==> src/rtl/conv_frame_sequencer.sv <==
// Frame sequencer for the 3x3 convolution pipeline: admits one frame per start,
// throttles input on FIFO fullness and line-buffer reuse, and counts output beats.
module conv_frame_sequencer #(
  parameter int IMG_WIDTH  = 512,
  parameter int IMG_HEIGHT = 512,
  parameter int LB_LINES   = 4,
  parameter int CW         = $clog2(IMG_WIDTH),
  parameter int RW         = $clog2(IMG_HEIGHT)
) (
  input  logic          axi_clk,
  input  logic          axi_reset_n,
  input  logic          start,
  input  logic          s_valid,
  input  logic [7:0]    s_data,
  output logic          s_ready,
  input  logic          fifo_prog_full,
  output logic          lb_wr_en,
  output logic [7:0]    lb_data,
  input  logic          out_beat,
  output logic          busy,
  output logic          line_irq,
  output logic          frame_done,
  output logic [RW-1:0] in_row,
  output logic [RW-1:0] out_row,
  output logic          seq_err
);

  // Two spare bits so row arithmetic (row + 3, row + LB_LINES-1) cannot wrap.
  localparam int XW = RW + 2;

  localparam logic [CW-1:0] COL_LAST     = CW'(IMG_WIDTH - 1);
  localparam logic [RW-1:0] ROW_LAST     = RW'(IMG_HEIGHT - 1);
  localparam logic [RW-1:0] OUT_LAST_ROW = RW'(IMG_HEIGHT - 3);
  localparam logic [RW-1:0] OUT_DONE_ROW = RW'(IMG_HEIGHT - 2);

  typedef enum logic [1:0] {
    IDLE,
    ACCEPT,
    DRAIN,
    DONE
  } state_t;

  state_t        state;
  state_t        state_next;
  logic [CW-1:0] in_col;
  logic [CW-1:0] out_col;

  logic          start_ok;
  logic          accept;
  logic          last_col_in;
  logic          last_pixel;
  logic          counting;
  logic          out_wrap;
  logic          out_done;
  logic          out_done_next;
  logic          row_err;
  logic          beat_ok;
  logic          beat_err;
  logic [XW-1:0] rows_avail;

  assign start_ok    = (state == IDLE) && start;
  assign last_col_in = (in_col == COL_LAST);
  assign last_pixel  = last_col_in && (in_row == ROW_LAST);

  assign s_ready = (state == ACCEPT) && !fifo_prog_full &&
                   (XW'(in_row) <= XW'(out_row) + XW'(LB_LINES - 1));
  assign accept  = s_valid && s_ready;

  assign counting = (state == ACCEPT) || (state == DRAIN);
  assign out_wrap = (out_col == COL_LAST);
  assign out_done = (out_row == OUT_DONE_ROW);

  // A row completed by an accept in this same cycle already counts as received.
  assign rows_avail = (state == DRAIN) ? XW'(IMG_HEIGHT)
                                       : XW'(in_row) + XW'(accept && last_col_in);
  assign row_err    = out_wrap && (XW'(out_row) + XW'(3) > rows_avail);

  assign beat_ok       = out_beat && counting && !out_done && !row_err;
  assign beat_err      = out_beat && !beat_ok;
  assign out_done_next = out_done || (beat_ok && out_wrap && (out_row == OUT_LAST_ROW));

  assign busy       = (state != IDLE);
  assign frame_done = (state == DONE);

  always_ff @(posedge axi_clk or negedge axi_reset_n) begin
    if (!axi_reset_n) begin
      state <= IDLE;
    end else begin
      state <= state_next;
    end
  end

  always_comb begin
    state_next = state;
    case (state)
      IDLE:    if (start) state_next = ACCEPT;
      ACCEPT:  if (accept && last_pixel) state_next = out_done_next ? DONE : DRAIN;
      DRAIN:   if (out_done_next) state_next = DONE;
      DONE:    state_next = IDLE;
      default: state_next = IDLE;
    endcase
  end

  // The final pixel leaves in_row at the last row so it holds a meaningful value.
  always_ff @(posedge axi_clk or negedge axi_reset_n) begin
    if (!axi_reset_n) begin
      in_col  <= '0;
      in_row  <= '0;
      out_col <= '0;
      out_row <= '0;
      seq_err <= 1'b0;
    end else if (start_ok) begin
      in_col  <= '0;
      in_row  <= '0;
      out_col <= '0;
      out_row <= '0;
      seq_err <= 1'b0;
    end else begin
      if (accept) begin
        if (last_col_in) begin
          in_col <= '0;
          if (!last_pixel) in_row <= in_row + RW'(1);
        end else begin
          in_col <= in_col + CW'(1);
        end
      end
      if (beat_ok) begin
        if (out_wrap) begin
          out_col <= '0;
          out_row <= out_row + RW'(1);
        end else begin
          out_col <= out_col + CW'(1);
        end
      end
      if (beat_err) seq_err <= 1'b1;
    end
  end

  always_ff @(posedge axi_clk or negedge axi_reset_n) begin
    if (!axi_reset_n) begin
      lb_wr_en <= 1'b0;
      lb_data  <= 8'd0;
      line_irq <= 1'b0;
    end else begin
      lb_wr_en <= accept;
      line_irq <= beat_ok && out_wrap;
      if (accept) lb_data <= s_data;
    end
  end

endmodule
==> config.mk <==
export PLATFORM = ihp-sg13g2
export DESIGN_NAME = conv_frame_sequencer
export DESIGN_NICKNAME = d
export VERILOG_FILES = /design/src/rtl/conv_frame_sequencer.sv
export SDC_FILE = /design/constraint.sdc
export NUM_CORES = 1
export LEC_CHECK = 0
export ABC_CLOCK_PERIOD_IN_PS = 2400
export BUFFER_PORTS_ARGS = -buffer_cell sg13g2_buf_2
export CORE_AREA = 17 17 126 129
export CTS_CLUSTER_SIZE = 8
export DETAILED_ROUTE_END_ITERATION = 8
export DIE_AREA = 0 0 143 146
export PLACE_DENSITY = 0.87
export RECOVER_POWER = 25
export REMOVE_ABC_BUFFERS = 1
export SLEW_MARGIN = 20
export SYNTH_ARGS = -nofsm -noshare
export SYNTH_HDL_FRONTEND = slang
export SYNTH_SLANG_ARGS = --single-unit
==> constraint.sdc <==
create_clock -name axi_clk -period 2.4 [get_ports axi_clk]
set_input_delay 0.36 -clock axi_clk [delete_from_list [all_inputs] [get_ports axi_clk]]
set_output_delay 0.36 -clock axi_clk [all_outputs]
set_load 0.01 [all_outputs]
**Word level (Yosys, flattened, before mapping)**

Index checks and enable logic that the tools add are counted.

- $add $sub $neg: 6
- Magnitude comparators: 2
- Equal/unequal tests: 12
- Multiplexer cells: 21
- Reductions and logical operators: 30

Operator list:

| kind | number |
|---|---|
| 9-bit 2-to-1 mux | 13 |
| 9-bit equality test, second input constant | 5 |
| 9-bit by 1-bit adder with 9-bit output, second input constant | 4 |
| 1-bit logical AND | 14 |
| 2-bit nonzero test | 6 |
| 9-bit by 11-bit <= comparator with 1-bit output | 1 |
| 9-bit by 1-bit adder with 10-bit output | 1 |
| 9-bit by 2-bit adder with 10-bit output, second input constant | 1 |
| 10-bit > comparator | 1 |
| 10-bit 2-to-1 mux | 1 |
| 2-bit one-hot mux with 4 select lines | 1 |
| 2-bit 2-to-1 mux | 3 |
| 2-bit inequality test, second input constant | 3 |
| 3-bit AND reduction | 2 |
| 2-bit equality test, second input constant | 2 |
| 1-bit zero test | 4 |
| 1-bit 2-to-1 mux | 3 |
| 2-bit by 1-bit equality test with 1-bit output, second input constant | 1 |
| 2-bit zero test | 1 |
| 1-bit logical OR | 2 |
| 2-bit by 1-bit inequality test with 1-bit output, second input constant | 1 |
| 2-bit AND reduction | 1 |

- Register bits: 49
- Input port bits: 14
- Output and inout port bits: 32
- Logic and storage cells: 80

**Logic depth before layout (Yosys ltp)**

Gate-level depths: netlist (run 1).

- Depth after elaboration: 17
- Gate-level depth with buffers: 19
- Mapped depth without buffers: 13

**Worst setup path after synthesis (run 1)**

Ideal clock, no wire load.

- Path type: reg-to-reg
- Start: register out_row[1]
- End: register out_row[0]
- Library setup time: 124 ps
- Arrival time: 2234 ps
- Data required time: 2276 ps
- Slack: 42 ps
- Stages on the path, launching flop included: 20
- Buffers on the path: 6
- Period minus slack after synthesis: 2358 ps
- Path through: dfrbpq_1 > buf_4 > o21ai_1 > buf_2 > buf_2 > o21ai_1 > nand4_1 > nand3_1 > nand3b_1 > a21o_1 > buf_8 > buf_16 > nor4_1 > a221oi_1 > or3_1 > a221oi_1 > nor2_1 > buf_4 > or4_1 > a21oi_2

- Word-level cells in the longest chain between the ends: 13
- Elaborated cells between the ends (all ways): 16
- Classes of those cells: add/sub (2); order compare (2); eq/ne (1); mux (1); reduce/logical (10)

RTL lines:

| element | RTL line | source |
|---|---|---|
| start: declaration | 24 | `output logic [RW-1:0] out_row,` |
| start signal: assignment | 130 | `out_row <= out_row + RW'(1);` |
| 9-bit by 2-bit adder with 10-bit output | 66, 76 |  |
| 9-bit by 11-bit <= comparator with 1-bit output | 66 | `(XW'(in_row) <= XW'(out_row) + XW'(LB_LINES - 1));` |
| 1-bit logical AND | 65 | `assign s_ready = (state == ACCEPT) && !fifo_prog_full &&` |
| 1-bit logical AND | 67 | `assign accept = s_valid && s_ready;` |
| 1-bit logical AND | 75 | `: XW'(in_row) + XW'(accept && last_col_in);` |
| 9-bit by 1-bit adder with 10-bit output | 75 |  |
| 10-bit 2-to-1 mux | 74 | `assign rows_avail = (state == DRAIN) ? XW'(IMG_HEIGHT)` |
| 10-bit > comparator | 76 | `assign row_err = out_wrap && (XW'(out_row) + XW'(3) > rows_avail);` |
| 1-bit logical AND | 76 |  |
| 1-bit zero test | 78 | `assign beat_ok = out_beat && counting && !out_done && !row_err;` |
| 1-bit logical AND * | 78 |  |
| 2-bit nonzero test (no line) * | n/a |  |
| 2-bit AND reduction (no line) * | n/a |  |

Every way passes the cells marked *; elsewhere a longest branch is shown, timed or not.
A chain may end at the register's enable or synchronous reset.

**Worst setup path after layout (run 1)**

Same ends and word-level chain as after synthesis.

==> results of run 1 <==
final timing paths:
path                             start    endpoint  slack, ns  cells past startpoint
max                         out_row[1]  out_row[0]      -0.08                     20
min                            seq_err     seq_err       0.31                      2
max reg2reg                 out_row[1]  out_row[0]      -0.08                     20
min reg2reg                    seq_err     seq_err       0.31                      2
max in group asynchronous  axi_reset_n  lb_data[5]       1.17                      4
min in group asynchronous  axi_reset_n   in_row[2]       0.46                      1
timing repair:
action | CTS | global route
pin swaps | 20 | 26
gates resized for setup | 17 | 30
endpoints found under the setup margin | 21 | 21
setup buffers | 24 | 8
endpoints found under the hold margin | 0 | 0
kinds of logic after synthesis:
| family | share of synthesized area (%) |
|---|---|
| AO/OA/AOI/OAI | 15.3 |
| XOR/XNOR | 4.16 |
| buffers and inverters | 8.18 |
| flip-flops | 38.2 |
| multiplexers | 4.05 |
| AND/OR/NAND/NOR | 30.1 |
final cells by class:
class                           count  area, sq um
Clock inverter                      7         38.1
Inverter                           20          109
Multi-Input combinational cell    337         3480
Clock buffer                        9          131
Sequential cell                    49         2410
Fill cell                         642         4340
Timing Repair Buffer              153         1380
synthesized netlist by cell type, types with 8 or more instances:
library cell / count
a21oi_1: 28
a221oi_1: 14
and2_1: 19
buf_1: 21
dfrbpq_1: 49
inv_1: 20
mux2_1: 14
nand2_1: 38
nand2b_1: 12
nand3_1: 17
nand4_1: 9
nor2_1: 54
nor2b_1: 8
nor3_1: 18
o21ai_1: 45
xnor2_1: 11
tightest hold or removal path, stage by stage, from the launching register on:
cell,delay (ns)
dfrbpq_1,0.18
inv_1,0.04
a21oi_1,0.05
flip-flops by register name, summed over array words and instances (netlist names):
signal / count
lb_data: 8
lb_wr_en: 1
in_row: 9
out_row: 9
seq_err: 1
line_irq: 1
out_col: 9
in_col: 9
state: 2
power groups by stage:
stage	logic (uW)	registers, uW	clock network (uW)
CTS	121	1180	355
floorplan	69.3	1190	0
global placement	112	1190	0
global route	145	1180	385
detailed placement	118	1190	0
finish	130	1180	343
per-stage QoR:
step | cells | hold slack, ns | TNS [ns]
global placement | 527 | 0.279 | -0.232
CTS | 567 | 0.296 | 0
global route | 575 | 0.287 | -3.32
finish | 575 | 0.308 | -0.597
floorplan | 406 | 0.263 | -6.91
detailed placement | 527 | 0.283 | -2.17
routing by layer:
metal / vias to the layer above / wire length [microns] / part of all wire (%) / global-route usage, %
Metal1: 1835 / - / - / -
Metal2: 1669 / 7150 / 51 / 22.7
Metal3: 198 / 5800 / 41 / 13.9
Metal4: 12 / 969 / 6.9 / 0.0430
Metal5: - / 102 / 0.73 / 0
==> results.tsv, run 1 <==
stage	metric	value	unit
outcome	status	finished with violations	
outcome	violations	negative setup slack	
finish	layout_commonest_cell	buf_1	
clock_tree	htree_levels	3	
power_and_ir_drop	ir_drop	3970	uV
logic_synthesis	synth_area	0.00628	sq mm
worst_setup_path	cp_slowest_cell	or4_1	
global_route	antenna_found_initial	0	
finish	drive_above_1_share	20.2	%
drt	antenna_left	0	
power_and_ir_drop	internal_power	1360	uW
timing	setup_viol	14	
worst_hold_path	min_path_type	reg2reg	
drt	dr.pass1.iters	4	
timing	slew_viol_final	0	
worst_setup_path	worstPathArrival	2.59	ns
clock_tree	cts_buffers	9	
clock_tree	ctsRootBufferMaster	buf_4	
logic_synthesis	synth_area_leaders	dfrbpq_1 (38%), o21ai_1 (6.5%), nor2_1 (6.2%)	
floorplan	die_w	143	microns
floorplan	rows	29	
drt	drtIter0Drc	322	
timing	fin_skew	0.0137	ns
logic_synthesis	syn_area_per_cell	14.2	sq um
power_and_ir_drop	power_frac_clock	20.7	%
drt	route.detailed.drc	0	
drt	wirelength	14000	microns
power_and_ir_drop	pwr-share-seq	71.4	%
timing	fin_crit_sh	103	%
placed_design	post-place-ws	-0.168	ns
timing	clock.fmax	403	MHz
power_and_ir_drop	switching_share	17.9	%
timing	final_hold_viol_count	0	
clock_tree	clk_path_buf_depth	2	
power_and_ir_drop	combPwrFrac	7.9	%
logic_synthesis	ys_seq_elements	49	
logic_synthesis	synth_top_area_share	38.2	%
floorplan	die_area	0.0209	sq mm
logic_synthesis	synth_ff_type	dfrbpq_1	
finish	utilization	63.5	%
clock_tree	hold_buffers	0	
worst_setup_path	critPathMaxStageDelay	0.22	ns
timing	tightest_slew	0.430	ns
drt	wl_per_cell	24.4	microns
floorplan	start_util	52.8	%
clock_tree	cts.clk_slew.worst_paths	0.05	ns
power_and_ir_drop	leakage	0.309	uW
finish	insertedDiodeCount	0	
worst_setup_path	path_delay_family	buffers and inverters	
power_and_ir_drop	power_density	219	mW/mm^2
placed_design	dp.final_hpwl	10500	microns
floorplan	core_area	0.0119	sq mm
placed_design	port-buffer-count	45	
finish	postLayoutCellArea	0.00755	sq mm
global_route	grt_max_degree	9	
global_route	grt-ovfl-total	0	
worst_setup_path	endpoint_kind	register	
timing	drv_fanout	0	
global_route	grt_pass1_vias	3562	
finish	layout_common_cells	buf_1 (85), buf_2 (57), nor2_1 (47), o21ai_1 (45), dfrbpq_1 (44)	
worst_setup_path	path_cells	o21ai_1, buf_2, buf_2, buf_1, o21ai_1, nand3_1, o21ai_1, nor4_2, buf_1, a21oi_2, buf_2, nand2_1, a221oi_1, or3_1, a221oi_1, buf_2, nor2_2, buf_8, or4_1, a21oi_2	
clock_tree	tritoncts	done	
power_and_ir_drop	switching_power	296	uW
global_route	grt_pass1_wl	22000	microns
finish	syn2layout_area_growth	20.2	%
drt	vias	3714	
power_and_ir_drop	finalPower	1650	uW
timing	fin_ws	-0.0815	ns
clock_tree	clock_latency	0.24	ns
placed_design	dpl_cell_area	0.00689	sq mm
timing	rsz0062_at_grt	true	
logic_synthesis	syn_inst	443	
floorplan	io_pins	46	
floorplan	nWellTaps	0	
clock_tree	clock_sinks	49	
worst_setup_path	crit_type	reg2reg	
global_route	grt_usage	8.94	%
job	maxCapViolCount	0	
logic_synthesis	ys_seq_area_share	38.2	%
logic_synthesis	yosysTopAreaCell	dfrbpq_1	
logic_synthesis	ys_warn_count	1	
timing	min_period	2.48	ns
logic_synthesis	synth_cell_types	34	
placed_design	place.gp.congestion	0.533	
timing	relSlewSlack	82.8	%
drt	vias_per_cell	6.46	
floorplan	die_y	146	microns
worst_setup_path	cpMostUsedCell	buf_2	
worst_setup_path	cp.required	2.51	ns
worst_setup_path	critPathBufInv	7	
worst_setup_path	worst_setup_path_start_kind	register	
worst_setup_path	worstPathMaxFanout	5	
finish	fin_nets	584	
Power figures use the tool's default switching activity.
==> run 2, diff against run 1 <==
--- a/config.mk
+++ b/config.mk
@@ -5,13 +5,15 @@
 export SDC_FILE = /design/constraint.sdc
 export NUM_CORES = 1
 export LEC_CHECK = 0
+export ABC_AREA = 1
 export ABC_CLOCK_PERIOD_IN_PS = 2400
 export BUFFER_PORTS_ARGS = -buffer_cell sg13g2_buf_2
-export CORE_AREA = 17 17 126 129
+export CORE_AREA = 17 17 119 122
 export CTS_CLUSTER_SIZE = 8
 export DETAILED_ROUTE_END_ITERATION = 8
-export DIE_AREA = 0 0 143 146
-export PLACE_DENSITY = 0.87
+export DIE_AREA = 0 0 136 139
+export HOLD_SLACK_MARGIN = 0.03
+export PLACE_DENSITY = 0.85
 export RECOVER_POWER = 25
 export REMOVE_ABC_BUFFERS = 1
 export SLEW_MARGIN = 20
==> run 2 against run 1 <==
- the flow still finishes with violations (negative setup slack)
- sequential power rose by 16%
- routed wire length fell by 24%
- clock power fell by 6%
- sequential share of layout area rose by 4.7 points
- die area fell by 9.5%
- via count fell by 19%
- register-to-register slack got worse by 0.08 ns
- final cell count fell by 6.8%
- area after synthesis fell by 17%
- synthesized cell count fell by 12%
- global-route usage fell by 1.3 points
==> results.tsv, run 2 <==
stage	metric	value	unit
power_and_ir_drop	power_frac_clock	15.0	%
timing	drv_fanout	0	
worst_setup_path	worst_setup_path_start_kind	register	
global_route	grt_max_degree	9	
drt	vias	2990	
drt	drtIter0Drc	184	
outcome	violations	negative setup slack	
clock_tree	cts_buffers	9	
power_and_ir_drop	ir_drop	5000	uV
drt	wl_per_cell	19.9	microns
placed_design	place.gp.congestion	0.485	
drt	wl_metal2	5640	microns
clock_tree	clk_path_buf_depth	2	
timing	tightest_slew	0.272	ns
finish	utilization	63.6	%
timing	relSlewSlack	89.2	%
power_and_ir_drop	combPwrFrac	21.5	%
logic_synthesis	ys_warn_count	1	
global_route	antenna_found_initial	0	
worst_setup_path	worstPathArrival	2.67	ns
logic_synthesis	synth_area_leaders	dfrbpq_1 (46%), nor2_1 (9.9%), nand2_1 (9.5%)	
logic_synthesis	synth_common_cells	nor2_1 (71), nand2_1 (68), inv_1 (52), dfrbpq_1 (49), nor3_1 (31)	
worst_hold_path	min_path_type	reg2reg	
worst_setup_path	cp.required	2.51	ns
worst_hold_path	holdPathStages	2	
power_and_ir_drop	switching_share	22.2	%
timing	fin_crit_sh	107	%
timing	slew_viol_final	0	
power_and_ir_drop	leakage	0.266	uW
floorplan	die_area	0.0189	sq mm
finish	postLayoutCellArea	0.00657	sq mm
finish	drive_above_1_share	19.2	%
worst_setup_path	cp_slowest_cell	dfrbpq_2	
finish	multiInputGateArea	0.00260	sq mm
floorplan	nWellTaps	0	
placed_design	dp.final_hpwl	8360	microns
finish	layout_common_cells	buf_1 (92), nor2_1 (65), inv_1 (58), nand2_1 (49), dfrbpq_1 (47)	
timing	fin_ws	-0.164	ns
floorplan	rows	27	
drt	dr.pass1.iters	4	
worst_setup_path	rr_worst_depth	33	
worst_setup_path	r2r-start	out_row[1]	
clock_tree	cts.clk_slew.worst_paths	0.05	ns
clock_tree	htree_levels	3	
clock_tree	ctsRootBufferMaster	buf_4	
worst_setup_path	endpoint_kind	register	
timing	clock.fmax	390	MHz
logic_synthesis	ys_seq_elements	49	
placed_design	port-buffer-count	45	
floorplan	die_w	136	microns
floorplan	die_y	139	microns
floorplan	io_pins	46	
power_and_ir_drop	switching_power	479	uW
logic_synthesis	synth_ff_type	dfrbpq_1	
worst_setup_path	worstReg2RegEnd	out_row[3]	
worst_hold_path	hold_start	seq_err	
logic_synthesis	synth.most_common_cell	nor2_1	
worst_setup_path	worstPathMaxFanout	5	
global_route	grt_pass1_wl	16900	microns
timing	setup_viol	21	
power_and_ir_drop	internal_power	1680	uW
drt	wl_metal4	701	microns
logic_synthesis	syn_inst	388	
floorplan	core_area	0.0103	sq mm
power_and_ir_drop	pwr-share-seq	63.5	%
finish	layoutNonFillerInstCount	536	
global_route	grt-ovfl-total	0	
timing	fin_skew	0.00515	ns
drt	wirelength	10600	microns
finish	layout_commonest_cell	buf_1	
global_route	grt_usage	7.65	%
logic_synthesis	yosysTopAreaCell	dfrbpq_1	
clock_tree	clock_latency	0.22	ns
logic_synthesis	syn_area_per_cell	13.4	sq um
power_and_ir_drop	power_density	328	mW/mm^2
drt	route.detailed.drc	0	
finish	insertedDiodeCount	0	
timing	min_period	2.56	ns
finish	regArea	0.00240	sq mm
outcome	status	finished with violations	
job	maxCapViolCount	0	
finish	syn2layout_area_growth	26.2	%
worst_setup_path	cpMostUsedCell	nand2_2	
worst_setup_path	crit_type	reg2reg	
placed_design	dpl.cell_count	501	
drt	antenna_left	0	
timing	final_hold_viol_count	0	
timing	rsz0062_at_grt	true	
logic_synthesis	synth_cell_types	22	
logic_synthesis	synth_area	0.00521	sq mm
drt	dr_wl_metal3	4310	microns
clock_tree	hold_buffers	0	
finish	fillCellCount	563	
clock_tree	tritoncts	done	
drt	vias_per_cell	5.58	
placed_design	dpl_cell_area	0.00611	sq mm
logic_synthesis	synth_top_area_share	46.1	%
floorplan	start_util	50.4	%
finish	fin_nets	545	
worst_setup_path	rrSetupSlack	-0.16	ns
logic_synthesis	ys_seq_area_share	46.1	%
worst_hold_path	hold_path_end	seq_err	
worst_setup_path	critPathMaxStageDelay	0.20	ns
global_route	grt_pass1_vias	2905	
clock_tree	clock_sinks	49	
[run 2: cell count changes after synthesis, sizes merged, moves of 7 or more]
| cell | change |
|---|---|
| nand2 | +34 |
| or3 | -7 |
| nor3 | +12 |
| nand2b | -7 |
| a21oi | -16 |
| inv | +35 |
| a221oi | -14 |
| a22oi | +9 |
| buf | -32 |
| o21ai | -37 |
| xor2 | -7 |
| and2 | -14 |
| nor2 | +17 |
[run 2: logic make-up after synthesis]
kind of cell	share of synthesized area, %
mux	2.79
compound gates	6.09
flops	46.1
buf+inv	6.69
simple gates	35.6
xor+xnor	2.79
[run 2: area by class of cell]
type / count / area share, %
clock buffer: 9 / 1.99
timing repair buffer: 137 / 16.7
multi-input combinational: 279 / 39.5
sequential: 49 / 36.6
inverter: 55 / 4.66
clock inverter: 7 / 0.580
[run 2: how the worst max path moves through the flow]
stage,from,endpoint,cells past startpoint,slack [ns]
final,out_row[1],out_row[3],33,-0.16
after global routing,out_row[2],out_row[8],35,-0.41
after CTS,out_row[0],out_row[4],35,-0.13
after detailed placement,out_row[1],out_row[2],32,-0.23
after global placement,out_row[1],out_row[5],33,-0.06
after floorplan,out_row[1],out_row[5],31,-0.58
[run 2: power groups by stage]
stage | Combinational [uW] | Clock [uW] | Sequential (uW)
floorplan | 213 | 0 | 1400
global placement | 414 | 0 | 1380
detailed placement | 429 | 0 | 1380
CTS | 465 | 335 | 1370
global route | 515 | 364 | 1380
finish | 463 | 324 | 1370
[run 2: per-layer routing]
metal | global-route usage, % | share of wire (%) | vias up
Metal1 | - | - | 1568
Metal2 | 19.5 | 53 | 1304
Metal3 | 11.6 | 40 | 118
Metal4 | 0.191 | 6.6 | 0
Metal5 | 0 | 0 | -
[run 2: worst max-delay path: cells and delay by family (launching register included)]
family	cells	cell delay [ns]
and+or+nand+nor	23	1.39
buffers and inverters	8	0.64
DFF	1	0.20
AOI/OAI and AO/OA	2	0.24
[run 2: through the flow]
stage	worst slack (ns)	hold slack (ns)	TNS (ns)	power, uW
2_1_floorplan	-0.579	0.272	-10.09	1610
3_3_place_gp	-0.0584	0.272	-0.465	1790
3_5_place_dp	-0.226	0.277	-3.08	1810
4_1_cts	-0.133	0.290	-1.87	2170
5_1_grt	-0.411	0.304	-7.88	2260
6_report	-0.164	0.291	-2.60	2160
[run 2: what timing repair did]
action / 4_1_cts / 5_1_grt
setup endpoints to repair: 21 / 21
setup buffers: 19 / 1
pin swaps: 12 / 7
gates resized for setup: 20 / 21
==> run 3, diff against run 2 <==
--- a/config.mk
+++ b/config.mk
@@ -6,14 +6,15 @@
 export NUM_CORES = 1
 export LEC_CHECK = 0
 export ABC_AREA = 1
-export ABC_CLOCK_PERIOD_IN_PS = 2400
+export ABC_CLOCK_PERIOD_IN_PS = 2800
 export BUFFER_PORTS_ARGS = -buffer_cell sg13g2_buf_2
-export CORE_AREA = 17 17 119 122
+export CORE_AREA = 17 17 116 119
 export CTS_CLUSTER_SIZE = 8
 export DETAILED_ROUTE_END_ITERATION = 8
-export DIE_AREA = 0 0 136 139
+export DIE_AREA = 0 0 133 136
+export GPL_ROUTABILITY_DRIVEN = 0
 export HOLD_SLACK_MARGIN = 0.03
-export PLACE_DENSITY = 0.85
+export PLACE_DENSITY = 0.86
 export RECOVER_POWER = 25
 export REMOVE_ABC_BUFFERS = 1
 export SLEW_MARGIN = 20
==> constraint.sdc (replaced) <==
create_clock -name axi_clk -period 2.8 [get_ports axi_clk]
set_input_delay 0.42 -clock axi_clk [delete_from_list [all_inputs] [get_ports axi_clk]]
set_output_delay 0.42 -clock axi_clk [all_outputs]
set_load 0.01 [all_outputs]
==> run 3 against run 2 <==
- the flow now finishes without violations
- clock skew rose by 0.010 ns
- setup slack gained 0.19 ns
- via count is 5.7% lower
- design area shrank 4.9%
- sequential share of layout area increased by 1.9 points
- register-to-register slack gained 0.19 ns
- routed wire length shrank 2.9%
- first-iteration DRC count up 26%
- clock power decreased by 8.6%
- critical path depth decreased by 1
- maximum frequency shrank 7.6%
- critical path type unchanged
- largest cell class unchanged
==> results.tsv, run 3 (synthesized netlist as in run 2, its figures left out) <==
stage	metric	value	unit
power_and_ir_drop	ir_drop	3200	uV
clock_tree	htree_levels	3	
clock_tree	clock_sinks	49	
clock_tree	hold_buffers	0	
placed_design	dpl_cell_area	0.00572	sq mm
finish	syn2layout_area_growth	20.0	%
timing	min_period	2.77	ns
worst_setup_path	cp.required	2.93	ns
global_route	grt_max_degree	9	
clock_tree	ctsRootBufferMaster	buf_4	
worst_setup_path	cp_slowest_cell	dfrbpq_2	
worst_hold_path	min_path_type	reg2reg	
worst_setup_path	critPathMaxStageDelay	0.22	ns
worst_setup_path	path_delay_family	simple AND/OR/NAND/NOR gates	
power_and_ir_drop	power_density	294	mW/mm^2
floorplan	die_y	136	microns
clock_tree	clk_path_buf_depth	2	
drt	dr.pass1.iters	4	
worst_setup_path	critPathBufInv	8	
global_route	grt_pass1_wl	15500	microns
floorplan	start_util	53.9	%
timing	tightest_slew	0.476	ns
worst_setup_path	crit_type	reg2reg	
floorplan	rows	26	
timing	slew_viol_final	0	
drt	wirelength	10300	microns
floorplan	die_w	133	microns
floorplan	nWellTaps	0	
clock_tree	clock_latency	0.25	ns
finish	drive_above_1_share	23.5	%
drt	vias	2821	
worst_setup_path	endpoint_kind	register	
clock_tree	cts_buffers	9	
drt	vias_per_cell	5.80	
global_route	grt_pass1_vias	2624	
outcome	status	complete, no violations	
finish	layout_common_cells	nor2_1 (61), inv_1 (58), nand2_1 (49), buf_2 (49), dfrbpq_1 (46)	
timing	relSlewSlack	81.0	%
timing	final_hold_viol_count	0	
worst_setup_path	cpMostUsedCell	nand2_2	
drt	route.detailed.drc	0	
floorplan	io_pins	46	
timing	fin_skew	0.0155	ns
finish	insertedDiodeCount	0	
drt	wl_per_cell	21.3	microns
timing	fin_ws	0.0259	ns
finish	fin_nets	495	
worst_setup_path	worst_setup_path_start_kind	register	
placed_design	dp.final_hpwl	7760	microns
global_route	antenna_found_initial	0	
global_route	grt-ovfl-total	0	
timing	setup_viol	0	
finish	postLayoutCellArea	0.00625	sq mm
power_and_ir_drop	leakage	0.247	uW
floorplan	die_area	0.0181	sq mm
job	maxCapViolCount	0	
floorplan	core_area	0.00967	sq mm
placed_design	port-buffer-count	45	
timing	clock.fmax	360	MHz
timing	rsz0062_at_grt	true	
worst_setup_path	rrSetupSlack	0.03	ns
clock_tree	cts.clk_slew.worst_paths	0.05	ns
drt	drtIter0Drc	232	
power_and_ir_drop	finalPower	1840	uW
timing	drv_fanout	0	
timing	fin_crit_sh	99.1	%
finish	fillCellCount	495	
clock_tree	tritoncts	done	
worst_setup_path	worstPathMaxFanout	5	
placed_design	post-place-ws	-0.0489	ns
worst_setup_path	worstPathArrival	2.90	ns
global_route	grt_usage	7.60	%
finish	utilization	64.6	%
finish	layout_commonest_cell	nor2_1	
drt	antenna_left	0	
==> run 3: layer usage <==
| layer | up-vias | global-route usage (%) | wire length [microns] |
|---|---|---|---|
| Metal1 | 1463 | - | - |
| Metal2 | 1249 | 20.2 | 5650 |
| Metal3 | 109 | 11.4 | 4150 |
| Metal4 | 0 | 0 | 544 |
| Metal5 | - | 0 | 0 |
==> run 3: layout make-up <==
cell class,instances,area [sq um],share of cell area (%)
timing repair buffer,87,760,12.2
sequential,49,2410,38.5
clock inverter,7,38.1,0.610
inverter,55,307,4.91
clock buffer,9,131,2.09
multi-input combinational,279,2610,41.7
==> run 3: worst paths after layout <==
kind | from | endpoint | depth (start not counted)
max | out_row[2] | out_row[3] | 32
min | seq_err | seq_err | 2
max reg2reg | out_row[2] | out_row[3] | 32
min reg2reg | seq_err | seq_err | 2
max in group asynchronous | axi_reset_n | seq_err | 4
min in group asynchronous | axi_reset_n | in_row[5] | 1
==> run 3: worst register-to-register path, delay by kind of cell, from the launching register on <==
kind            cells  stage delay [ns]
compound gates      3             0.26
buf+inv             8             0.70
simple gates       21             1.48
flops               1             0.22
==> run 3: through the flow <==
| stage | cells | TNS (ns) | hold WS, ns |
|---|---|---|---|
| 6_report | 486 | 0 | 0.294 |
| 5_1_grt | 486 | -2.57 | 0.314 |
| 4_1_cts | 467 | 0 | 0.294 |
| 3_5_place_dp | 448 | -0.102 | 0.280 |
| 3_3_place_gp | 448 | 0 | 0.275 |
| 2_1_floorplan | 383 | -1.71 | 0.272 |
==> run 3: timing repair <==
action	4_1_cts	5_1_grt
setup buffers	3	19
resized for setup	1	44
endpoints found under the setup margin	9	21
pin swaps	1	17
==> run 3: power breakdown <==
group | switching [uW] | internal, uW
Clock | 169 | 126
Sequential | 54.5 | 1130
Combinational | 194 | 165
Total | 418 | 1420
